## config.mk

```make
export PLATFORM = ihp-sg13g2
export DESIGN_NAME = sram_rr_arbiter_flat
export DESIGN_NICKNAME = d
export VERILOG_FILES = /design/src/rtl/sram_rr_arbiter_if.sv /design/src/rtl/sram_rr_arbiter.sv /design/src/flat_wrapper.sv
export SDC_FILE = /design/constraint.sdc
export NUM_CORES = 1
export LEC_CHECK = 0
export ABC_CLOCK_PERIOD_IN_PS = 1020
export BUFFER_PORTS_ARGS = -buffer_cell sg13g2_buf_2
export CAP_MARGIN = 10
export CORE_ASPECT_RATIO = 0.75
export CORE_MARGIN = 18
export CORE_UTILIZATION = 43
export DETAILED_ROUTE_END_ITERATION = 8
export PLACE_DENSITY_LB_ADDON = 0.08
export SETUP_SLACK_MARGIN = 0.05
export SLEW_MARGIN = 20
export SYNTH_ARGS = -nofsm -noshare
export SYNTH_HDL_FRONTEND = slang
export SYNTH_SLANG_ARGS = --single-unit
```

## constraint.sdc

```tcl
create_clock -name clk -period 1.02 [get_ports clk]
set_clock_uncertainty 0.1 [all_clocks]
set_input_delay 0.051 -clock clk [delete_from_list [all_inputs] [get_ports clk]]
set_output_delay 0.051 -clock clk [all_outputs]
set_load 0.02 [all_outputs]
```

## src/rtl/sram_rr_arbiter_if.sv

```systemverilog
// Requester-side request/response bundle for sram_rr_arbiter.
// One instance per requester.
//   master : requester side. Drives valid/we/addr/wdata; receives ready and the response.
//   slave  : arbiter side. Receives the request; drives ready, rsp_valid, rsp_rdata and rsp_err.
// Signals:
//   valid/ready      request handshake; a request is accepted when both are high at posedge
//   we               1 = write, 0 = read
//   addr, wdata      request address and write data
//   rsp_valid        one-cycle read response strobe
//   rsp_rdata        read data; holds until the next read response
//   rsp_err          one-cycle error strobe (optional address check)
interface sram_rr_arbiter_if #(
  parameter int unsigned ADDR = 8,
  parameter int unsigned DATA = 8
);
  logic            valid;
  logic            ready;
  logic            we;
  logic [ADDR-1:0] addr;
  logic [DATA-1:0] wdata;
  logic            rsp_valid;
  logic [DATA-1:0] rsp_rdata;
  logic            rsp_err;

  modport master (
    output valid, we, addr, wdata,
    input  ready, rsp_valid, rsp_rdata, rsp_err
  );

  modport slave (
    input  valid, we, addr, wdata,
    output ready, rsp_valid, rsp_rdata, rsp_err
  );
endinterface

```

## src/rtl/sram_rr_arbiter.sv

```systemverilog
// Two-requester round-robin arbiter and sequencer in front of a single-port synchronous SRAM
// with a one-cycle registered read. Accesses are serialised as IDLE -> ACCESS (-> CAPTURE for
// reads) -> IDLE. The SRAM strobes are registered, so they are high for exactly the ACCESS cycle.
// Ports:
//   clk, rst       clock; asynchronous active-high reset
//   req_a, req_b   requester bundles (sram_rr_arbiter_if.slave)
//   sram_cs/we/rd  SRAM chip select, write enable, read enable
//   sram_addr/din  SRAM address and write data
//   sram_dout      SRAM read data, valid the cycle after the rd cycle
// Optional feature: define ADDR_CHECK_EN to reject addresses >= DEPTH. A rejected access makes
// no SRAM access and reports rsp_err; a rejected read also returns zero data with rsp_valid.
module sram_rr_arbiter #(
  parameter int unsigned ADDR  = 8,
  parameter int unsigned DATA  = 8,
  parameter int unsigned DEPTH = 8
) (
  input  logic                 clk,
  input  logic                 rst,
  sram_rr_arbiter_if.slave     req_a,
  sram_rr_arbiter_if.slave     req_b,
  output logic                 sram_cs,
  output logic                 sram_we,
  output logic                 sram_rd,
  output logic [ADDR-1:0]      sram_addr,
  output logic [DATA-1:0]      sram_din,
  input  logic [DATA-1:0]      sram_dout
);

  localparam logic [1:0] StIdle    = 2'd0;
  localparam logic [1:0] StAccess  = 2'd1;
  localparam logic [1:0] StCapture = 2'd2;

  // The SRAM cannot hold more words than the address can reach.
  if (64'(DEPTH) > (64'd1 << ADDR)) begin : g_depth_chk
    $error("DEPTH exceeds the addressable range of ADDR");
  end

  logic [1:0]      state_q, state_d;
  logic            last_q, last_d;    // owner of the latest grant: 0 = A, 1 = B
  logic            owner_q, owner_d;
  logic            we_q, we_d;
  logic            bad_q, bad_d;      // accepted address failed the range check
  logic            sram_cs_q, sram_cs_d;
  logic            sram_we_q, sram_we_d;
  logic            sram_rd_q, sram_rd_d;
  logic [ADDR-1:0] sram_addr_q, sram_addr_d;
  logic [DATA-1:0] sram_din_q, sram_din_d;
  logic            a_rsp_valid_q, a_rsp_valid_d, b_rsp_valid_q, b_rsp_valid_d;
  logic            a_rsp_err_q, a_rsp_err_d, b_rsp_err_q, b_rsp_err_d;
  logic [DATA-1:0] a_rsp_rdata_q, a_rsp_rdata_d, b_rsp_rdata_q, b_rsp_rdata_d;

  logic            idle;
  logic            gnt_b;
  logic            accept;
  logic            sel_we;
  logic [ADDR-1:0] sel_addr;
  logic [DATA-1:0] sel_wdata;
  logic            sel_bad;

  // Ready is masked during reset so both readies read 0 while rst is held.
  assign idle   = (state_q == StIdle) && !rst;
  // On a tie the requester that did not win last time is granted.
  assign gnt_b  = (req_a.valid && req_b.valid) ? ~last_q : req_b.valid;
  assign accept = idle && (req_a.valid || req_b.valid);

  assign req_a.ready = idle && req_a.valid && !gnt_b;
  assign req_b.ready = idle && req_b.valid && gnt_b;

  assign sel_we    = gnt_b ? req_b.we    : req_a.we;
  assign sel_addr  = gnt_b ? req_b.addr  : req_a.addr;
  assign sel_wdata = gnt_b ? req_b.wdata : req_a.wdata;

`ifdef ADDR_CHECK_EN
  assign sel_bad = (64'(sel_addr) >= 64'(DEPTH));
`else
  assign sel_bad = 1'b0;
`endif

  always_comb begin
    state_d       = state_q;
    last_d        = last_q;
    owner_d       = owner_q;
    we_d          = we_q;
    bad_d         = bad_q;
    sram_cs_d     = 1'b0;
    sram_we_d     = 1'b0;
    sram_rd_d     = 1'b0;
    sram_addr_d   = '0;
    sram_din_d    = '0;
    a_rsp_valid_d = 1'b0;
    b_rsp_valid_d = 1'b0;
    a_rsp_err_d   = 1'b0;
    b_rsp_err_d   = 1'b0;
    a_rsp_rdata_d = a_rsp_rdata_q;
    b_rsp_rdata_d = b_rsp_rdata_q;

    case (state_q)
      StIdle: begin
        if (accept) begin
          owner_d     = gnt_b;
          last_d      = gnt_b;
          we_d        = sel_we;
          bad_d       = sel_bad;
          // Strobes are loaded here so they are live for exactly the ACCESS cycle.
          sram_cs_d   = !sel_bad;
          sram_we_d   = !sel_bad && sel_we;
          sram_rd_d   = !sel_bad && !sel_we;
          sram_addr_d = sel_addr;
          sram_din_d  = sel_wdata;
          state_d     = StAccess;
        end
      end
      StAccess: begin
        if (we_q) begin
          // Writes never respond, except to flag a rejected address.
          a_rsp_err_d = bad_q && !owner_q;
          b_rsp_err_d = bad_q && owner_q;
          state_d     = StIdle;
        end else begin
          state_d = StCapture;
        end
      end
      StCapture: begin
        if (owner_q) begin
          b_rsp_valid_d = 1'b1;
          b_rsp_err_d   = bad_q;
          b_rsp_rdata_d = bad_q ? '0 : sram_dout;
        end else begin
          a_rsp_valid_d = 1'b1;
          a_rsp_err_d   = bad_q;
          a_rsp_rdata_d = bad_q ? '0 : sram_dout;
        end
        state_d = StIdle;
      end
      default: state_d = StIdle;
    endcase
  end

  always_ff @(posedge clk or posedge rst) begin
    if (rst) begin
      state_q       <= StIdle;
      last_q        <= 1'b1;
      owner_q       <= 1'b0;
      we_q          <= 1'b0;
      bad_q         <= 1'b0;
      sram_cs_q     <= 1'b0;
      sram_we_q     <= 1'b0;
      sram_rd_q     <= 1'b0;
      sram_addr_q   <= '0;
      sram_din_q    <= '0;
      a_rsp_valid_q <= 1'b0;
      b_rsp_valid_q <= 1'b0;
      a_rsp_err_q   <= 1'b0;
      b_rsp_err_q   <= 1'b0;
      a_rsp_rdata_q <= '0;
      b_rsp_rdata_q <= '0;
    end else begin
      state_q       <= state_d;
      last_q        <= last_d;
      owner_q       <= owner_d;
      we_q          <= we_d;
      bad_q         <= bad_d;
      sram_cs_q     <= sram_cs_d;
      sram_we_q     <= sram_we_d;
      sram_rd_q     <= sram_rd_d;
      sram_addr_q   <= sram_addr_d;
      sram_din_q    <= sram_din_d;
      a_rsp_valid_q <= a_rsp_valid_d;
      b_rsp_valid_q <= b_rsp_valid_d;
      a_rsp_err_q   <= a_rsp_err_d;
      b_rsp_err_q   <= b_rsp_err_d;
      a_rsp_rdata_q <= a_rsp_rdata_d;
      b_rsp_rdata_q <= b_rsp_rdata_d;
    end
  end

  assign sram_cs   = sram_cs_q;
  assign sram_we   = sram_we_q;
  assign sram_rd   = sram_rd_q;
  assign sram_addr = sram_addr_q;
  assign sram_din  = sram_din_q;

  assign req_a.rsp_valid = a_rsp_valid_q;
  assign req_a.rsp_rdata = a_rsp_rdata_q;
  assign req_a.rsp_err   = a_rsp_err_q;
  assign req_b.rsp_valid = b_rsp_valid_q;
  assign req_b.rsp_rdata = b_rsp_rdata_q;
  assign req_b.rsp_err   = b_rsp_err_q;

endmodule

```

## src/flat_wrapper.sv

```systemverilog
// flat-port wrapper written by rule: the top's interface ports become plain ports
module sram_rr_arbiter_flat 
#(
  parameter int unsigned ADDR  = 8,
  parameter int unsigned DATA  = 8,
  parameter int unsigned DEPTH = 8
)
  (clk, rst, sram_cs, sram_we, sram_rd, sram_addr, sram_din, sram_dout, req_a_valid, req_a_we, req_a_addr, req_a_wdata, req_a_ready, req_a_rsp_valid, req_a_rsp_rdata, req_a_rsp_err, req_b_valid, req_b_we, req_b_addr, req_b_wdata, req_b_ready, req_b_rsp_valid, req_b_rsp_rdata, req_b_rsp_err);
  sram_rr_arbiter_if #(.ADDR(ADDR), .DATA(DATA)) req_a_i ();
  sram_rr_arbiter_if #(.ADDR(ADDR), .DATA(DATA)) req_b_i ();
  input  logic clk;
  input  logic rst;
  output logic sram_cs;
  output logic sram_we;
  output logic sram_rd;
  output logic [ADDR-1:0] sram_addr;
  output logic [DATA-1:0] sram_din;
  input  logic [DATA-1:0] sram_dout;
  input wire logic [$bits(req_a_i.valid)-1:0] req_a_valid;
  input wire logic [$bits(req_a_i.we)-1:0] req_a_we;
  input wire logic [$bits(req_a_i.addr)-1:0] req_a_addr;
  input wire logic [$bits(req_a_i.wdata)-1:0] req_a_wdata;
  output wire logic [$bits(req_a_i.ready)-1:0] req_a_ready;
  output wire logic [$bits(req_a_i.rsp_valid)-1:0] req_a_rsp_valid;
  output wire logic [$bits(req_a_i.rsp_rdata)-1:0] req_a_rsp_rdata;
  output wire logic [$bits(req_a_i.rsp_err)-1:0] req_a_rsp_err;
  input wire logic [$bits(req_b_i.valid)-1:0] req_b_valid;
  input wire logic [$bits(req_b_i.we)-1:0] req_b_we;
  input wire logic [$bits(req_b_i.addr)-1:0] req_b_addr;
  input wire logic [$bits(req_b_i.wdata)-1:0] req_b_wdata;
  output wire logic [$bits(req_b_i.ready)-1:0] req_b_ready;
  output wire logic [$bits(req_b_i.rsp_valid)-1:0] req_b_rsp_valid;
  output wire logic [$bits(req_b_i.rsp_rdata)-1:0] req_b_rsp_rdata;
  output wire logic [$bits(req_b_i.rsp_err)-1:0] req_b_rsp_err;
  assign req_a_i.valid = req_a_valid;
  assign req_a_i.we = req_a_we;
  assign req_a_i.addr = req_a_addr;
  assign req_a_i.wdata = req_a_wdata;
  assign req_a_ready = req_a_i.ready;
  assign req_a_rsp_valid = req_a_i.rsp_valid;
  assign req_a_rsp_rdata = req_a_i.rsp_rdata;
  assign req_a_rsp_err = req_a_i.rsp_err;
  assign req_b_i.valid = req_b_valid;
  assign req_b_i.we = req_b_we;
  assign req_b_i.addr = req_b_addr;
  assign req_b_i.wdata = req_b_wdata;
  assign req_b_ready = req_b_i.ready;
  assign req_b_rsp_valid = req_b_i.rsp_valid;
  assign req_b_rsp_rdata = req_b_i.rsp_rdata;
  assign req_b_rsp_err = req_b_i.rsp_err;
  sram_rr_arbiter #(.ADDR(ADDR), .DATA(DATA), .DEPTH(DEPTH)) u_core (.clk(clk), .rst(rst), .req_a(req_a_i), .req_b(req_b_i), .sram_cs(sram_cs), .sram_we(sram_we), .sram_rd(sram_rd), .sram_addr(sram_addr), .sram_din(sram_din), .sram_dout(sram_dout));
endmodule
```

## ihp-sg13g2_excerpts/config.mk

```make
# Excerpt of ihp-sg13g2/config.mk
# The design's config.mk overrides what is set with ?=.
export DONT_USE_CELLS += \
sg13g2_lgcp_1 \
sg13g2_sighold \
sg13g2_slgcp_1 \
sg13g2_dfrbp_2
export IO_PLACER_V ?= Metal2
export IO_PLACER_H ?= Metal3
export MIN_ROUTING_LAYER    ?= Metal2
export MAX_ROUTING_LAYER    ?= Metal5
```

## ihp-sg13g2_excerpts/tech.lef

```lef
# Excerpt of ihp-sg13g2/lef/sg13g2_tech.lef
LAYER Metal2
  TYPE ROUTING ;
  DIRECTION VERTICAL ;
  PITCH 0.48 ;
  WIDTH 0.20 ;
END Metal2
LAYER Metal3
  TYPE ROUTING ;
  DIRECTION HORIZONTAL ;
  PITCH 0.42 ;
  WIDTH 0.20 ;
END Metal3
LAYER Metal4
  TYPE ROUTING ;
  DIRECTION VERTICAL ;
  PITCH 0.48 ;
  WIDTH 0.20 ;
END Metal4
LAYER Metal5
  TYPE ROUTING ;
  DIRECTION HORIZONTAL ;
  PITCH 0.42 ;
  WIDTH 0.20 ;
END Metal5
# Excerpt of ihp-sg13g2/lef/sg13g2_stdcell.lef
SITE CoreSite
  CLASS CORE ;
  SIZE 0.48 BY 3.78 ;
END CoreSite
```

## ihp-sg13g2_excerpts/setRC.tcl

```tcl
# Excerpt of ihp-sg13g2/setRC.tcl
# Resistance in kohm and capacitance in pF, per um of wire. Final timing uses extracted values instead.
set_layer_rc -layer Metal2 -resistance 2.53519E-03 -capacitance 1.69121E-04
set_layer_rc -layer Metal3 -resistance 1.54329E-03 -capacitance 1.82832E-04
set_layer_rc -layer Metal4 -resistance 6.31424E-04 -capacitance 1.66454E-04
set_layer_rc -layer Metal5 -resistance 6.84051E-04 -capacitance 8.57431E-05
set_wire_rc -signal -resistance 2.07259E-03 -capacitance 1.73072E-04
set_wire_rc -clock -resistance 2.48603E-03 -capacitance 1.44812E-04
```

## ihp-sg13g2_excerpts/cells.lib

```liberty
/* Excerpt of the cell library that the flow read, with its values unchanged. Cells: for some kinds
   of gate, the type with the most total area after synthesis (run 1). It also covers part of the
   worst setup path after layout (run 1). Delay tables are given for some arcs of that path, cut to
   the rows and columns near its slews and loads. Everything else is left out. */
/* ihp-sg13g2/lib/sg13g2_stdcell_typ_1p20V_25C.lib */
library (sg13g2_stdcell_typ_1p20V_25C) {
  delay_model : table_lookup;
  capacitive_load_unit (1,pf);
  leakage_power_unit : "1pW";
  time_unit : "1ns";
  voltage_unit : "1V";
  nom_temperature : 25;
  nom_voltage : 1.2;
  operating_conditions (sg13g2_stdcell_typ_1p20V_25C) {
    process : 1;
    temperature : 25;
    voltage : 1.2;
  }
  lu_table_template (TIMING_DELAY_7x7ds1) {
    variable_1 : input_net_transition;
    variable_2 : total_output_net_capacitance;
  }
  cell (sg13g2_buf_1) {
    area : 7.2576;
    pin (X) {
      direction : "output";
      function : "A";
      timing () {
        related_pin : "A";
        timing_sense : positive_unate;
        timing_type : combinational;
        cell_rise (TIMING_DELAY_7x7ds1) {
          index_1 ("0.0186, 0.0966");
          index_2 ("0.001, 0.0234");
          values ( \
            "0.0497009, 0.115315", \
            "0.0829743, 0.149228" \
          );
        }
      }
    }
    pin (A) {
      direction : "input";
      capacitance : 0.00226339;
      rise_capacitance : 0.00229273;
      fall_capacitance : 0.00223405;
    }
  }
  cell (sg13g2_buf_4) {
    area : 14.5152;
    pin (X) {
      direction : "output";
      function : "A";
      timing () {
        related_pin : "A";
        timing_sense : positive_unate;
        timing_type : combinational;
        cell_fall (TIMING_DELAY_7x7ds1) {
          index_1 ("0.0186, 0.0966, 0.174");
          index_2 ("0.001, 0.0936, 0.156");
          values ( \
            "0.0624446, 0.126646, 0.162059", \
            "0.0998451, 0.165055, 0.200625", \
            "0.124525, 0.191821, 0.227359" \
          );
        }
      }
    }
    pin (A) {
      direction : "input";
      capacitance : 0.00370215;
      rise_capacitance : 0.0038592;
      fall_capacitance : 0.00354511;
    }
  }
  cell (sg13g2_buf_8) {
    area : 23.5872;
    pin (X) {
      direction : "output";
      function : "A";
      timing () {
        related_pin : "A";
        timing_sense : positive_unate;
        timing_type : combinational;
        cell_fall (TIMING_DELAY_7x7ds1) {
          index_1 ("0.0186, 0.0966");
          index_2 ("0.001, 0.1872");
          values ( \
            "0.0630408, 0.128584", \
            "0.100198, 0.166951" \
          );
        }
      }
    }
    pin (A) {
      direction : "input";
      capacitance : 0.00856578;
      rise_capacitance : 0.00870885;
      fall_capacitance : 0.00842272;
    }
  }
  cell (sg13g2_dfrbpq_1) {
    area : 48.9888;
    cell_leakage_power : 510.516;
    pin (Q) {
      direction : "output";
      function : "IQ";
    }
    pin (CLK) {
      direction : "input";
      capacitance : 0.00276968;
      rise_capacitance : 0.00296935;
      fall_capacitance : 0.00253673;
    }
    pin (D) {
      direction : "input";
      capacitance : 0.00141962;
      rise_capacitance : 0.00140953;
      fall_capacitance : 0.00142972;
    }
    pin (RESET_B) {
      direction : "input";
      capacitance : 0.00508666;
      rise_capacitance : 0.00509659;
      fall_capacitance : 0.00507838;
    }
    ff (IQ,IQN) {
      clear : "RESET_B'";
      clocked_on : "CLK";
      next_state : "D";
    }
  }
  cell (sg13g2_dfrbpq_2) {
    area : 50.8032;
    pin (Q) {
      direction : "output";
      function : "IQ";
      timing () {
        related_pin : "CLK";
        timing_sense : non_unate;
        timing_type : rising_edge;
        cell_fall (TIMING_DELAY_7x7ds1) {
          index_1 ("0.0186, 0.0966, 0.174");
          index_2 ("0.001, 0.0468, 0.078");
          values ( \
            "0.166796, 0.229169, 0.264228", \
            "0.204373, 0.266674, 0.301771", \
            "0.229688, 0.291984, 0.327085" \
          );
        }
      }
    }
    pin (CLK) {
      direction : "input";
      capacitance : 0.00277906;
      rise_capacitance : 0.00297907;
      fall_capacitance : 0.00254571;
    }
    pin (D) {
      direction : "input";
      capacitance : 0.00142328;
      rise_capacitance : 0.00141333;
      fall_capacitance : 0.00143324;
    }
    pin (RESET_B) {
      direction : "input";
      capacitance : 0.00513072;
      rise_capacitance : 0.00514108;
      fall_capacitance : 0.00512209;
    }
    ff (IQ,IQN) {
      clear : "RESET_B'";
      clocked_on : "CLK";
      next_state : "D";
    }
  }
  cell (sg13g2_inv_1) {
    area : 5.4432;
    cell_leakage_power : 63.0032;
    pin (Y) {
      direction : "output";
      function : "!(A)";
    }
    pin (A) {
      direction : "input";
      capacitance : 0.00286745;
      rise_capacitance : 0.0029192;
      fall_capacitance : 0.00281571;
    }
  }
  cell (sg13g2_mux2_1) {
    area : 18.144;
    cell_leakage_power : 246.339;
    pin (X) {
      direction : "output";
      function : "(!S*A0)+(S*A1)";
    }
    pin (A0) {
      direction : "input";
      capacitance : 0.00278055;
      rise_capacitance : 0.00282301;
      fall_capacitance : 0.00273808;
    }
    pin (A1) {
      direction : "input";
      capacitance : 0.00288461;
      rise_capacitance : 0.0029269;
      fall_capacitance : 0.00284232;
    }
    pin (S) {
      direction : "input";
      capacitance : 0.00505031;
      rise_capacitance : 0.00509659;
      fall_capacitance : 0.00500403;
    }
  }
  cell (sg13g2_nand2_2) {
    area : 10.8864;
    cell_leakage_power : 160.595;
    pin (Y) {
      direction : "output";
      function : "!(A*B)";
    }
    pin (A) {
      direction : "input";
      capacitance : 0.00559162;
      rise_capacitance : 0.00568422;
      fall_capacitance : 0.00549903;
    }
    pin (B) {
      direction : "input";
      capacitance : 0.00571313;
      rise_capacitance : 0.00595231;
      fall_capacitance : 0.00547395;
    }
  }
  cell (sg13g2_nand3_1) {
    area : 9.072;
    pin (Y) {
      direction : "output";
      function : "!(A*B*C)";
      timing () {
        related_pin : "A";
        timing_sense : negative_unate;
        timing_type : combinational;
        cell_fall (TIMING_DELAY_7x7ds1) {
          index_1 ("0.0186, 0.0966");
          index_2 ("0.001, 0.0234, 0.039");
          values ( \
            "0.0439296, 0.180243, 0.273306", \
            "0.0694206, 0.217081, 0.310674" \
          );
        }
      }
    }
    pin (A) {
      direction : "input";
      capacitance : 0.00287977;
      rise_capacitance : 0.00291574;
      fall_capacitance : 0.0028438;
    }
    pin (B) {
      direction : "input";
      capacitance : 0.00300949;
      rise_capacitance : 0.00311491;
      fall_capacitance : 0.00290407;
    }
    pin (C) {
      direction : "input";
      capacitance : 0.00297917;
      rise_capacitance : 0.00310025;
      fall_capacitance : 0.00285809;
    }
  }
  cell (sg13g2_nor3_2) {
    area : 16.3296;
    pin (Y) {
      direction : "output";
      function : "!(A+B+C)";
      timing () {
        related_pin : "C";
        timing_sense : negative_unate;
        timing_type : combinational;
        cell_rise (TIMING_DELAY_7x7ds1) {
          index_1 ("0.0186, 0.0966");
          index_2 ("0.001, 0.0468");
          values ( \
            "0.0462979, 0.253526", \
            "0.0695274, 0.282839" \
          );
        }
      }
    }
    pin (A) {
      direction : "input";
      capacitance : 0.00575969;
      rise_capacitance : 0.00569391;
      fall_capacitance : 0.00582547;
    }
    pin (B) {
      direction : "input";
      capacitance : 0.0057518;
      rise_capacitance : 0.00575015;
      fall_capacitance : 0.00575344;
    }
    pin (C) {
      direction : "input";
      capacitance : 0.00557185;
      rise_capacitance : 0.00574315;
      fall_capacitance : 0.00540054;
    }
  }
  cell (sg13g2_o21ai_1) {
    area : 9.072;
    cell_leakage_power : 126.64;
    pin (Y) {
      direction : "output";
      function : "!((A1+A2)*B1)";
      timing () {
        related_pin : "A2";
        timing_sense : negative_unate;
        timing_type : combinational;
        cell_rise (TIMING_DELAY_7x7ds1) {
          index_1 ("0.0186, 0.0966, 0.174");
          index_2 ("0.001, 0.0234");
          values ( \
            "0.0584838, 0.216364", \
            "0.0878974, 0.251992", \
            "0.108542, 0.286795" \
          );
        }
      }
    }
    pin (A1) {
      direction : "input";
      capacitance : 0.00337155;
      rise_capacitance : 0.00346418;
      fall_capacitance : 0.00327892;
    }
    pin (A2) {
      direction : "input";
      capacitance : 0.0033406;
      rise_capacitance : 0.00352754;
      fall_capacitance : 0.00315366;
    }
    pin (B1) {
      direction : "input";
      capacitance : 0.00320963;
      rise_capacitance : 0.00329962;
      fall_capacitance : 0.00311964;
    }
  }
}
```

# Word level (Yosys, flattened, before mapping)
# Index checks and enable logic that the tools add are counted.
dict set report totals {
  mem_bits_rw 0
  n_memories 0
  mem_bits_ro 0
  regBits 42
  word_cells 54
  input_bits 46
  latchBits 0
}
dict set report classes {
  bitwise 2
  muxes 21
  n_div 0
  n_addsub 0
  n_mul 0
  n_shift 0
  reduce_logical 15
  order_cmp 0
  eq_ne 3
}
# op count
set op_table {}
lappend op_table {{8-bit two-way mux} 6}
lappend op_table {{1-bit two-way mux} 12}
lappend op_table {{1-bit logical AND} 7}
lappend op_table {{2-bit AND reduction} 3}
lappend op_table {{2-bit two-way mux} 2}
lappend op_table {{2-bit one-hot mux with 2 select lines} 1}
lappend op_table {{1-bit logical NOT} 3}
lappend op_table {{2-bit by 1-bit == test with 1-bit output (second input constant)} 1}
lappend op_table {{2-bit == test (second input constant)} 1}
lappend op_table {{2-bit logical NOT} 1}
lappend op_table {{2-bit by 1-bit inequality test with 1-bit output (second input constant)} 1}
lappend op_table {{1-bit NOT} 2}
lappend op_table {{1-bit logical OR} 1}

# Longest topological paths before layout
# Gate-level depths: netlist (run 1).
dict set report depth {
  word_depth 6
  ltp_mapped 6
}

# Least setup slack after synthesis (run 1)
# OpenSTA, ideal clock, no wires.
dict set report synth_path {
  path_type {register to register}
  start {register u_core.state_q[1]}
  end {register u_core.a_rsp_rdata_q[0] (netlist: u_core.req_a.rsp_rdata[0])}
  setup_time_ps 122
  stages_incl_launch_ff 5
  synth_period_minus_slack_ps 915
  t_required_ps 798
  path_slack_ps 105
  path_buffers 1
  arrival_time_ps 693
  cell_sequence {dfrbpq_1 > nor2b_1 > nor2b_1 > buf_4 > mux2_1}
}
dict set report synth_between {
  elab_chain_len 2
}
# element line_no
set synth_lines {}
lappend synth_lines {{start: declaration} sram_rr_arbiter.sv:38} ;# logic [1:0] state_q, state_d;
lappend synth_lines {{start signal: assignment} sram_rr_arbiter.sv:141} ;# state_q <= StIdle;
lappend synth_lines {{start signal: assignment} sram_rr_arbiter.sv:158} ;# state_q <= state_d;
lappend synth_lines {{2-bit == test} sram_rr_arbiter.sv:97} ;# case (state_q)
lappend synth_lines {{2-bit AND reduction (no source line)} n/a}
lappend synth_lines {{end signal: assignment} sram_rr_arbiter.sv:172} ;# a_rsp_rdata_q <= a_rsp_rdata_d;
lappend synth_lines {{end: declaration} sram_rr_arbiter.sv:50} ;# logic [DATA-1:0] a_rsp_rdata_q, a_rsp_rdata_d, b_rsp_rdata_q, b_rsp_rdata_d;
# Every way passes these cells.
# A chain may end at the register's enable or synchronous reset.

# Final worst setup path (run 1)
dict set report layout_path {
  start {register u_core.state_q[1]}
  end {register u_core.sram_din_q[6] (netlist: u_core.sram_din[6])}
}
dict set report layout_between {
  elab_chain_len 5
}
# element line_no
set layout_lines {}
lappend layout_lines {{2-bit logical NOT *} {sram_rr_arbiter.sv:61, sram_rr_arbiter.sv:97}}
lappend layout_lines {{1-bit logical AND} sram_rr_arbiter.sv:61} ;# assign idle = (state_q == StIdle) && !rst;
lappend layout_lines {{1-bit logical AND} sram_rr_arbiter.sv:64} ;# assign accept = idle && (req_a.valid || req_b.valid);
lappend layout_lines {{8-bit two-way mux} sram_rr_arbiter.sv:99} ;# if (accept) begin
lappend layout_lines {{8-bit two-way mux *} sram_rr_arbiter.sv:97}
lappend layout_lines {{net u_core.sram_din_d[6]} sram_rr_arbiter.sv:47} ;# logic [DATA-1:0] sram_din_q, sram_din_d;
lappend layout_lines {{end signal: assignment} sram_rr_arbiter.sv:167} ;# sram_din_q <= sram_din_d;
lappend layout_lines {{end: declaration} sram_rr_arbiter.sv:47}
# Mark *: on every way through the listed nets, which the timed path passes. The rest lies on a longest branch.

# The excerpt's cells in the synthesized netlist (run 1)
# lib_cell count total_area_um2
set synth_cell_usage {}
lappend synth_cell_usage {dfrbpq_1 42 2057.5}
lappend synth_cell_usage {mux2_1 16 290.3}
lappend synth_cell_usage {o21ai_1 16 145.2}
lappend synth_cell_usage {inv_1 23 125.2}
lappend synth_cell_usage {nand2_2 8 87.1}
lappend synth_cell_usage {buf_8 2 47.2}
lappend synth_cell_usage {buf_4 2 29.0}
lappend synth_cell_usage {nand3_1 3 27.2}
lappend synth_cell_usage {nor3_2 1 16.3}
lappend synth_cell_usage {buf_1 2 14.5}
lappend synth_cell_usage {{types not in the excerpt (13)} 28 292.1}
lappend synth_cell_usage {total 143 3131.7}

# Slew, load and delay along the final worst setup path (run 1)
# Extracted parasitics: loads include the wires, and delays are computed at the effective capacitance, not at the whole load.
dict set report layout_path_start {
  path_type {register to register}
  launch_clock_arrival_ns 0.2307
}
# lib_cell arc edges input_wire_delay_ns in_slew_ns output_load_pF arc_delay_ns
set layout_arcs {}
lappend layout_arcs {dfrbpq_2 {CLK to Q} {rise to fall} 0.0000 0.0489 0.0210 0.2086}
lappend layout_arcs {nor3_2 {C to Y} {fall to rise} 0.0002 0.0448 0.0072 0.0825}
lappend layout_arcs {buf_1 {A to X} {rise to rise} 0.0000 0.0828 0.0103 0.1045}
lappend layout_arcs {nand3_1 {A to Y} {rise to fall} 0.0001 0.0518 0.0114 0.1199}
lappend layout_arcs {buf_4 {A to X} {fall to fall} 0.0001 0.1162 0.0344 0.1297}
lappend layout_arcs {buf_8 {A to X} {fall to fall} 0.0004 0.0423 0.0183 0.0804}
lappend layout_arcs {o21ai_1 {A2 to Y} {fall to rise} 0.0003 0.0230 0.0074 0.1053}
dict set report layout_path_end {
  arrival_time_ns 1.0628
  t_required_ns 1.0132
  path_slack_ns -0.0496
}

==> reports/qor.yml, run 1 <==
worst_setup_path:
  r2r-start: "u_core.state_q[1]"
  r2r_slack_ns: -0.05
  required_ns: 1.01
  cp_data_arrival_time_ns: 1.06
  cp-start-kind: "flip-flop"
  r2r_cells: 6
  end_kind: "flip-flop"
  reg2reg_to: "u_core.sram_din[6]"
  path_class: "reg -> reg"
  path_max_fanout: 4
  startpoint: "u_core.state_q[1]"
routing:
  wl_per_cell_um: 25.51
  route.metal4.wl_um: 240
  vias: 1515
  wl_metal3_mm: 2.857
  ant_nets: 0
  viasPerCell: 4.935
  routed.top_layer: "Metal4"
  drc: 0
  drt_iter0_drc: 80
  wl_metal2_mm: 4.733
  routed_wl_mm: 7.831
  first_pass_iters: 4
cells_and_area:
  ff_latch_area_mm2: 0.002061
  stdcell_area_mm2: 0.005077
  antennaDiodeCount: 0
  final_layout_size_suffix_gt1_share_pct: 42.02
  syn_to_final_growth_pct: 62.11
  nFillCells: 310
  multi_input_area_um2: 818.3
  nets: 349
placed_design:
  place_congestion: 0.5987
  dp_hpwl_mm: 5.295
  post-place-ws_ns: -0.04621
  placed_area_mm2: 0.003945
  io_buffers: 84
clock_network:
  clock_path_buffers: 2
  cts_buffers: 9
  htreeDepth: 3
  insertion_delay_ns: 0.23
  clk_pin_slew_ns: 0.05
  cts_tree: "built"
  cts_num_sinks: 42
  cts_root_buf: "buf_4"
sta:
  rsz0062_at_grt: "yes"
  slew_violations: 0
  layout_setup_ws_ns: -0.04958
  fin_crit_ns: 1.070
  final-setup-viol-count: 17
  period_share_pct: 104.9
  tns_ns: -0.2982
  hold_violations: 0
  drv_fanout: 0
  relSlewSlack_pct: 91.06
  fmax_ghz: 0.9349
  whs_ns: 0.01778
  worst_pin_slew_ns: 0.2243
grt:
  grt_pass1_vias: 1630
  overflow: 0
  grt_max_degree: 9
  grt_first_pass_wirelength_mm: 11.75
  gr-usage-all-layers_pct: 7.455
  antenna_found_initial: 0
logic_synthesis:
  synth_common_cells: "42 x dfrbpq_1, 23 x inv_1, 16 x mux2_1, 16 x o21ai_1, 10 x nand2_1"
  netlist_top_cells_area: "dfrbpq_1 66%, mux2_1 9.3%, o21ai_1 4.6%"
  synthesis.area_mm2: 0.003132
  syn_area_per_cell_um2: 21.90
  synth_top_area_share_pct: 65.70
  synth.distinct_cells: 23
  synthCells: 143
  synth-seq-area-share_pct: 65.70
  synth_seq_cells: 42
  synth_area_leader_cell: "dfrbpq_1"
  yosysWarningCount: 1
  synth.most_common_cell: "dfrbpq_1"
  ys.flop_type: "dfrbpq_1"
min_path:
  holdPathStages: 4
  whs_endpoint: "u_core.sram_we"
  worstHoldPathType: "in -> reg"
  worstHoldStart: "req_b_valid"
pwr:
  total_power_uw: 4802
  ir_drop_mv: 11.07
  p_per_area_mw_per_mm2: 945.9
  p_leak_uw: 0.1715
floorplan:
  core_mm2: 0.007033
  start_util_pct: 44.53
  ios: 87
  die_h_um: 109.9
  nWellTaps: 0
  dieArea_mm2: 0.01479
  die_w_um: 134.5
  floorplan.rows: 19
flow_run:
  cap_violations: 0
run_status:
  violations: "negative setup slack"
  status: "complete, but fails checks"
==> worst max-delay path: stages, from the launching register on <==
cell	delay (ns)
dfrbpq_2	0.21
nor3_2	0.08
buf_1	0.10
nand3_1	0.12
buf_4	0.13
buf_8	0.08
o21ai_1	0.11
==> logic make-up (layout without fill, tap and decap cells) <==
| logic type | Yosys count | after routing | synth area share [%] |
|---|---|---|---|
| DFF | 42 | 42 | 65.70 |
| and+or+nand+nor | 32 | 32 | 9.849 |
| buffers and inverters | 31 | 194 | 8.633 |
| AOI/OAI and AO/OA | 21 | 21 | 6.315 |
| muxes | 16 | 16 | 9.270 |
| other | 1 | 2 | 0.2317 |
==> cells in the final DEF, fill, tap and decap left out <==
cell           count
a21o_1             2
a21oi_1            2
a21oi_2            1
and3_2             1
buf_1             11
buf_16             1
buf_2             88
buf_4             12
buf_8              8
dfrbpq_1          40
dfrbpq_2           2
dlygate4sd3_1     45
inv_1             27
inv_2              2
mux2_1            16
nand2_1            8
nand2_2           10
nand2b_1           1
nand2b_2           1
nand3_1            3
nand3b_1           2
nor2_1             1
nor2b_1            1
nor2b_2            1
nor3_1             1
nor3_2             1
o21ai_1           16
or3_2              1
tielo              2
==> worst max-delay path by stage <==
| stage | depth (start not counted) | slack, ns | endpoint |
|---|---|---|---|
| global placement | 4 | 0.02 | u_core.req_a.rsp_rdata[1] |
| floorplan | 4 | 0.11 | u_core.req_a.rsp_rdata[0] |
| detailed placement | 5 | -0.05 | u_core.sram_din[4] |
| global route | 6 | -0.13 | u_core.sram_din[4] |
| finish | 6 | -0.05 | u_core.sram_din[6] |
| CTS | 5 | -0.01 | req_b_ready |
==> routing by layer <==
metal | vias up | global-route usage, %
Metal5 | - | 0
Metal4 | 0 | 0.2827
Metal3 | 29 | 10.13
Metal2 | 672 | 20.63
Metal1 | 814 | -
==> registers in the layout, summed over array words and instances (netlist names) <==
signal                  count
u_core.req_a.rsp_rdata      8
u_core.req_b.rsp_rdata      8
u_core.sram_addr            8
u_core.sram_din             8
u_core.state_q              2
u_core.last_q               1
u_core.owner_q              1
u_core.req_a.rsp_valid      1
u_core.req_b.rsp_valid      1
u_core.sram_cs              1
u_core.sram_rd              1
u_core.sram_we              1
u_core.we_q                 1
==> through the flow <==
stage | instances | utilization (%)
CTS | 306 | 71.52
floorplan | 144 | -
detailed placement | 237 | 56.09
finish | 307 | 72.19
global route | 307 | 72.19
global placement | 237 | 56.09
==> final cells by class <==
cell class                 instances  share of cell area, %
inverter                          23                  2.538
multi-input combinational         69                  16.12
sequential                        42                  40.60
clock buffer                       9                  2.573
tie                                2                 0.2859
clock inverter                     6                 0.6433
timing repair buffer             156                  37.24
==> power breakdown <==
part / switching [uW] / internal (uW)
clock network: 381 / 342
registers: 141 / 2790
logic: 534 / 612
total: 1060 / 3750
==> timing repair <==
action | 4_1_cts | 5_1_grt
endpoints found under the setup margin | 31 | 37
hold buffers | 45 | 0
pin swaps | 4 | 0
resized for setup | 15 | 7
setup buffers | 9 | 1
hold endpoints to repair | 36 | 0
No activity file was read; power rests on OpenSTA's default activity.
==> inputs of run 2 (changes only) <==
--- a/config.mk
+++ b/config.mk
@@ -12,7 +12,7 @@
 export CORE_MARGIN = 18
 export CORE_UTILIZATION = 43
 export DETAILED_ROUTE_END_ITERATION = 8
-export PLACE_DENSITY_LB_ADDON = 0.08
+export PLACE_DENSITY = 0.78
 export SETUP_SLACK_MARGIN = 0.05
 export SLEW_MARGIN = 20
 export SYNTH_ARGS = -nofsm -noshare
==> run 2 against run 1 <==
  * The flow still finishes with violations (negative setup slack)
  * Flip-flop and latch count unchanged
  * Worst hold slack gained 0.037 ns
  * Critical path depth unchanged
  * Routed wire length rose by 4.5%
  * Total power shrank 0.42%
  * Via count up 2.2%
  * Clock power decreased by 3.6%
  * Design area grew 0.21%
  * Maximum frequency shrank 0.33%
  * Non-clock buffer count rose by 1
  * Sequential share of layout area is 0.087 points lower
  * Critical path type unchanged
  * Largest cell class unchanged
==> reports/qor.yml, run 2 (synthesized netlist as in run 1, its figures left out) <==
worst_setup_path:
  cp_data_arrival_time_ns: 1.07
  required_ns: 1.02
  r2r_cells: 6
  r2r_slack_ns: -0.05
  reg2reg_to: "u_core.sram_addr[2]"
  cp-start-kind: "flip-flop"
  end_kind: "flip-flop"
  path_class: "reg -> reg"
  path_max_fanout: 7
  r2r-start: "u_core.state_q[0]"
clock_network:
  cts_root_buf: "buf_4"
  cts_tree: "built"
  clock_path_buffers: 2
  htreeDepth: 3
  insertion_delay_ns: 0.22
  cts_num_sinks: 42
  cts_buffers: 9
  clk_pin_slew_ns: 0.05
cells_and_area:
  multi_input_area_um2: 838.3
  layout_common_cells: "86 x buf_2, 45 x dlygate4sd3_1, 40 x dfrbpq_1"
  syn_to_final_growth_pct: 62.46
  final_layout_size_suffix_gt1_share_pct: 42.86
  antennaDiodeCount: 0
  stdcell_area_mm2: 0.005088
  nFillCells: 290
  final_common_cell: "buf_2"
  ff_latch_area_mm2: 0.002061
  fin_cells: 308
  nets: 350
grt:
  grt.metal2_usage_pct: 19.79
  grt_max_degree: 9
  overflow: 0
  grtUsagemetal4_pct: 0.5025
  grtUsagemetal3_pct: 11.13
  antenna_found_initial: 0
  grt_busiest_layer: "Metal2"
  gr-usage-all-layers_pct: 7.600
  grt_pass1_vias: 1664
  grt_first_pass_wirelength_mm: 11.77
sta:
  tns_ns: -0.5753
  layout_setup_ws_ns: -0.05314
  hold_violations: 0
  fin_crit_ns: 1.073
  slew_violations: 0
  drv_fanout: 0
  relSlewSlack_pct: 90.78
  period_share_pct: 105.2
  rsz0062_at_grt: "yes"
  worst_pin_slew_ns: 0.2313
  fmax_ghz: 0.9318
  final-setup-viol-count: 18
min_path:
  worstHoldPathType: "in -> reg"
  whs_endpoint: "u_core.sram_cs"
  holdPathStages: 4
  worstHoldStart: "req_a_valid"
floorplan:
  die_h_um: 109.9
  core_mm2: 0.007033
  ios: 87
  dieArea_mm2: 0.01479
  die_w_um: 134.5
  floorplan.rows: 19
  start_util_pct: 44.53
  nWellTaps: 0
run_status:
  status: "complete, but fails checks"
  violations: "negative setup slack"
routing:
  ant_nets: 0
  drt_iter0_drc: 177
  wl_per_cell_um: 26.56
  vias: 1548
  first_pass_iters: 4
  viasPerCell: 5.026
  drc: 0
  routed_wl_mm: 8.182
flow_run:
  cap_violations: 0
placed_design:
  io_buffers: 84
  dp_hpwl_mm: 5.281
  post-place-ws_ns: 0.01410
  dp_cells: 237
  placed_area_mm2: 0.003892
  place_congestion: 0.5856
pwr:
  p_leak_uw: 0.1748
  total_power_uw: 4782
  p_per_area_mw_per_mm2: 939.9
  ir_drop_mv: 6.698
-- run 2: layout make-up --
cell class                      instances  share of cell area [%]
Clock inverter                          6                  0.6419
Tie cell                                2                  0.2853
Inverter                               23                   2.603
Multi-Input combinational cell         69                   16.48
Sequential cell                        42                   40.51
Clock buffer                            9                   2.568
Timing Repair Buffer                  157                   36.91
-- run 2: worst max-delay path, stage by stage (launching register included) --
cell and delay, ns:
dfrbpq_2 0.20, nor3_2 0.14, and3_2 0.19, buf_8 0.09
buf_4 0.12, nand2_2 0.07, o21ai_1 0.04
-- run 2: through the flow --
stage | hold WS (ns) | util (%)
4_1_cts | 0.0005218 | 70.72
3_3_place_gp | 0.1076 | 55.34
6_report | 0.05519 | 72.34
3_5_place_dp | 0.1097 | 55.34
5_1_grt | 0.04190 | 72.34
2_1_floorplan | 0.03967 | -
-- run 2: routing by layer --
metal,vias to the layer above,wire length [um]
Metal2,674,4618
Metal1,814,-
Metal4,0,385
Metal5,-,0
Metal3,60,3177
-- run 2: repair_timing --
| action | 4_1_cts | 5_1_grt |
|---|---|---|
| hold buffers | 45 | 0 |
| cloned | 0 | 0 |
| hold endpoints to repair | 35 | 0 |
| pin swaps | 13 | 5 |
| setup endpoints to repair | 26 | 36 |
| setup buffers | 7 | 4 |
| resized for setup | 23 | 12 |
-- run 2: how the worst max path moves through the flow --
| stage | from | end | slack, ns |
|---|---|---|---|
| after floorplan | u_core.state_q[1] | u_core.req_a.rsp_rdata[0] | 0.11 |
| after global placement | u_core.state_q[1] | u_core.req_a.rsp_rdata[1] | 0.04 |
| after detailed placement | u_core.state_q[1] | u_core.sram_addr[7] | 0.01 |
| after CTS | u_core.state_q[0] | req_a_ready | -0.005 |
| after global routing | u_core.state_q[0] | req_a_ready | -0.12 |
| final | u_core.state_q[0] | u_core.sram_addr[2] | -0.05 |
-- run 2: report_power, final --
part           switching (uW)  internal (uW)  total [uW]
logic                     547            611        1160
registers                 134           2790        2930
clock network             356            341         697
==> inputs of run 3 (changes only) <==
--- a/config.mk
+++ b/config.mk
@@ -5,6 +5,7 @@
 export SDC_FILE = /design/constraint.sdc
 export NUM_CORES = 1
 export LEC_CHECK = 0
+export ABC_AREA = 1
 export ABC_CLOCK_PERIOD_IN_PS = 1020
 export BUFFER_PORTS_ARGS = -buffer_cell sg13g2_buf_2
 export CAP_MARGIN = 10
@@ -12,7 +13,7 @@
 export CORE_MARGIN = 18
 export CORE_UTILIZATION = 43
 export DETAILED_ROUTE_END_ITERATION = 8
-export PLACE_DENSITY = 0.78
+export PLACE_DENSITY = 0.77
 export SETUP_SLACK_MARGIN = 0.05
 export SLEW_MARGIN = 20
 export SYNTH_ARGS = -nofsm -noshare
==> run 3 against run 2 <==
  * The run still ends with negative setup slack unresolved
  * Synthesized cell count rose by 20%
  * Cell count rose by 13%
  * Flip-flop and latch count did not move
  * Via count rose by 12%
  * Non-clock buffer count rose by 11
  * Sequential power barely moved
  * Largest cell class unchanged
  * Area after synthesis rose by 3.0%
  * Routed wire length rose by 5.4%
  * Register-to-register slack improved by 0.04 ns
==> reports/qor.yml, run 3 <==
worst_setup_path:
  reg2reg_to: "u_core.sram_din[1]"
  r2r-start: "u_core.state_q[0]"
  slowest_delay_ns: 0.21
  cp-start-kind: "flip-flop"
  path_buf_inv: 2
  cp_cell_sequence: "nor2_2 -> nand2_2 -> nor2_2 -> nand2_2 -> inv_2 -> buf_8"
  required_ns: 0.87
  cp_data_arrival_time_ns: 0.89
  path_max_fanout: 3
  path_class: "reg -> out"
  r2r_cells: 7
  r2r_slack_ns: -0.01
  crit_family: "simple AND/OR/NAND/NOR gates"
  end_kind: "output port"
  crit_slowest_cell: "dfrbpq_2"
logic_synthesis:
  synthCells: 172
  ys.flop_type: "dfrbpq_1"
  netlist_top_cells_area: "dfrbpq_1 64%, nand2_1 12%, o21ai_1 5.1%"
  synth.distinct_cells: 21
  yosysWarningCount: 1
  synthesis.area_mm2: 0.003224
  synth.most_common_cell: "nand2_1"
  synth-seq-area-share_pct: 63.82
  synth_common_cells: "52 x nand2_1, 42 x dfrbpq_1, 18 x inv_1, 18 x o21ai_1, 10 x a21oi_2"
  synth_top_area_share_pct: 63.82
  synth_area_leader_cell: "dfrbpq_1"
  syn_area_per_cell_um2: 18.75
  synth_seq_cells: 42
cells_and_area:
  syn_to_final_growth_pct: 63.53
  final_common_cell: "buf_2"
  nFillCells: 301
  final_layout_size_suffix_gt1_share_pct: 42.69
  ff_latch_area_mm2: 0.002061
  multi_input_area_um2: 941.7
  antennaDiodeCount: 0
  fin_cells: 349
  layout_common_cells: "92 x buf_2, 45 x nand2_1, 44 x dlygate4sd3_1"
  nets: 391
sta:
  final-setup-viol-count: 11
  hold_violations: 0
  worst_pin_slew_ns: 0.2169
  relSlewSlack_pct: 91.35
  fin_crit_ns: 1.041
  rsz0062_at_grt: "yes"
  slew_violations: 0
  whs_ns: 0.03496
  period_share_pct: 102.1
  fmax_ghz: 0.9606
  layout_setup_ws_ns: -0.02098
  drv_fanout: 0
floorplan:
  nWellTaps: 0
  die_w_um: 136.0
  core_mm2: 0.007136
  start_util_pct: 45.18
  dieArea_mm2: 0.01509
  floorplan.rows: 19
  die_h_um: 111.0
  ios: 87
grt:
  grt_max_degree: 9
  gr-usage-all-layers_pct: 7.432
  overflow: 0
  grt_first_pass_wirelength_mm: 12.22
  grt_pass1_vias: 1715
  antenna_found_initial: 0
routing:
  route.metal4.wl_um: 276
  wl_per_cell_um: 24.70
  wl_metal2_mm: 5.013
  drt_iter0_drc: 71
  routed.top_layer: "Metal4"
  first_pass_iters: 4
  viasPerCell: 4.983
  vias: 1739
  ant_nets: 0
  drc: 0
  routed_wl_mm: 8.621
  wl_metal3_mm: 3.331
clock_network:
  insertion_delay_ns: 0.23
  clk_pin_slew_ns: 0.04
  cts_num_sinks: 42
  htreeDepth: 3
  cts_root_buf: "buf_4"
  clock_path_buffers: 2
  cts_buffers: 9
  cts_tree: "built"
min_path:
  worstHoldPathType: "in -> async"
pwr:
  ir_drop_mv: 5.047
  total_power_uw: 4951
  p_leak_uw: 0.1686
  p_per_area_mw_per_mm2: 939.0
flow_run:
  cap_violations: 0
placed_design:
  place_congestion: 0.5537
  io_buffers: 84
  dp_hpwl_mm: 5.594
  post-place-ws_ns: 0.05234
  dp_cells: 274
run_status:
  violations: "negative setup slack"
  status: "complete, but fails checks"
-- run 3: worst max-delay path by stage --
| stage | start | end | cells past startpoint |
|---|---|---|---|
| global placement | u_core.last_q | u_core.sram_din[0] | 7 |
| global route | u_core.state_q[1] | req_a_ready | 6 |
| CTS | u_core.last_q | req_b_ready | 8 |
| floorplan | rst | u_core.sram_din[5] | 6 |
| detailed placement | u_core.state_q[1] | u_core.sram_din[1] | 6 |
| finish | u_core.state_q[0] | req_a_ready | 6 |
-- run 3: area by class of cell --
type / instances / area share (%)
inverter: 21 / 2.719
timing repair buffer: 168 / 36.96
multi-input combinational: 101 / 17.86
tie: 2 / 0.2753
clock inverter: 6 / 0.6194
sequential: 42 / 39.09
clock buffer: 9 / 2.478
-- run 3: repair_timing --
item	in CTS	in global routing
pin swaps	2	4
hold endpoints to repair	35	2
gates resized for setup	16	20
hold buffers	41	3
setup endpoints to repair	4	22
setup buffers	10	8
-- run 3: power by group --
group,switching (uW),internal (uW)
registers,130,2810
logic,699,602
clock network,369,342
-- run 3: cells by family (layout without fill, tap and decap cells) --
logic type      Yosys count  in the layout  share of synthesized area [%]
compound gates           35             35                          11.54
buf+inv                  28            204                          8.385
flops                    42             42                          63.82
other cells               1              2                         0.2251
simple gates             66             66                          16.04
-- run 3: worst reg2reg max path: stages, from the launching register on --
cell      delay [ns]
dfrbpq_2        0.21
nor2_2          0.06
nand2_2         0.09
nor2_2          0.11
buf_2           0.13
inv_4           0.06
buf_8           0.09
a21oi_2         0.06
-- run 3: per-layer routing --
layer	track usage, %	vias up
Metal3	10.32	36
Metal1	-	917
Metal5	0	-
Metal2	20.52	786
Metal4	0	0
-- run 3: per-stage QoR --
stage / utilization [%] / instance area [um2] / setup TNS [ns]
3_3_place_gp: 56.85 / 4057 / 0
4_1_cts: 71.17 / 5079 / 0
2_1_floorplan: - / 3235 / 0
5_1_grt: 73.89 / 5273 / -1.145
6_report: 73.89 / 5273 / -0.06932
3_5_place_dp: 56.85 / 4057 / 0
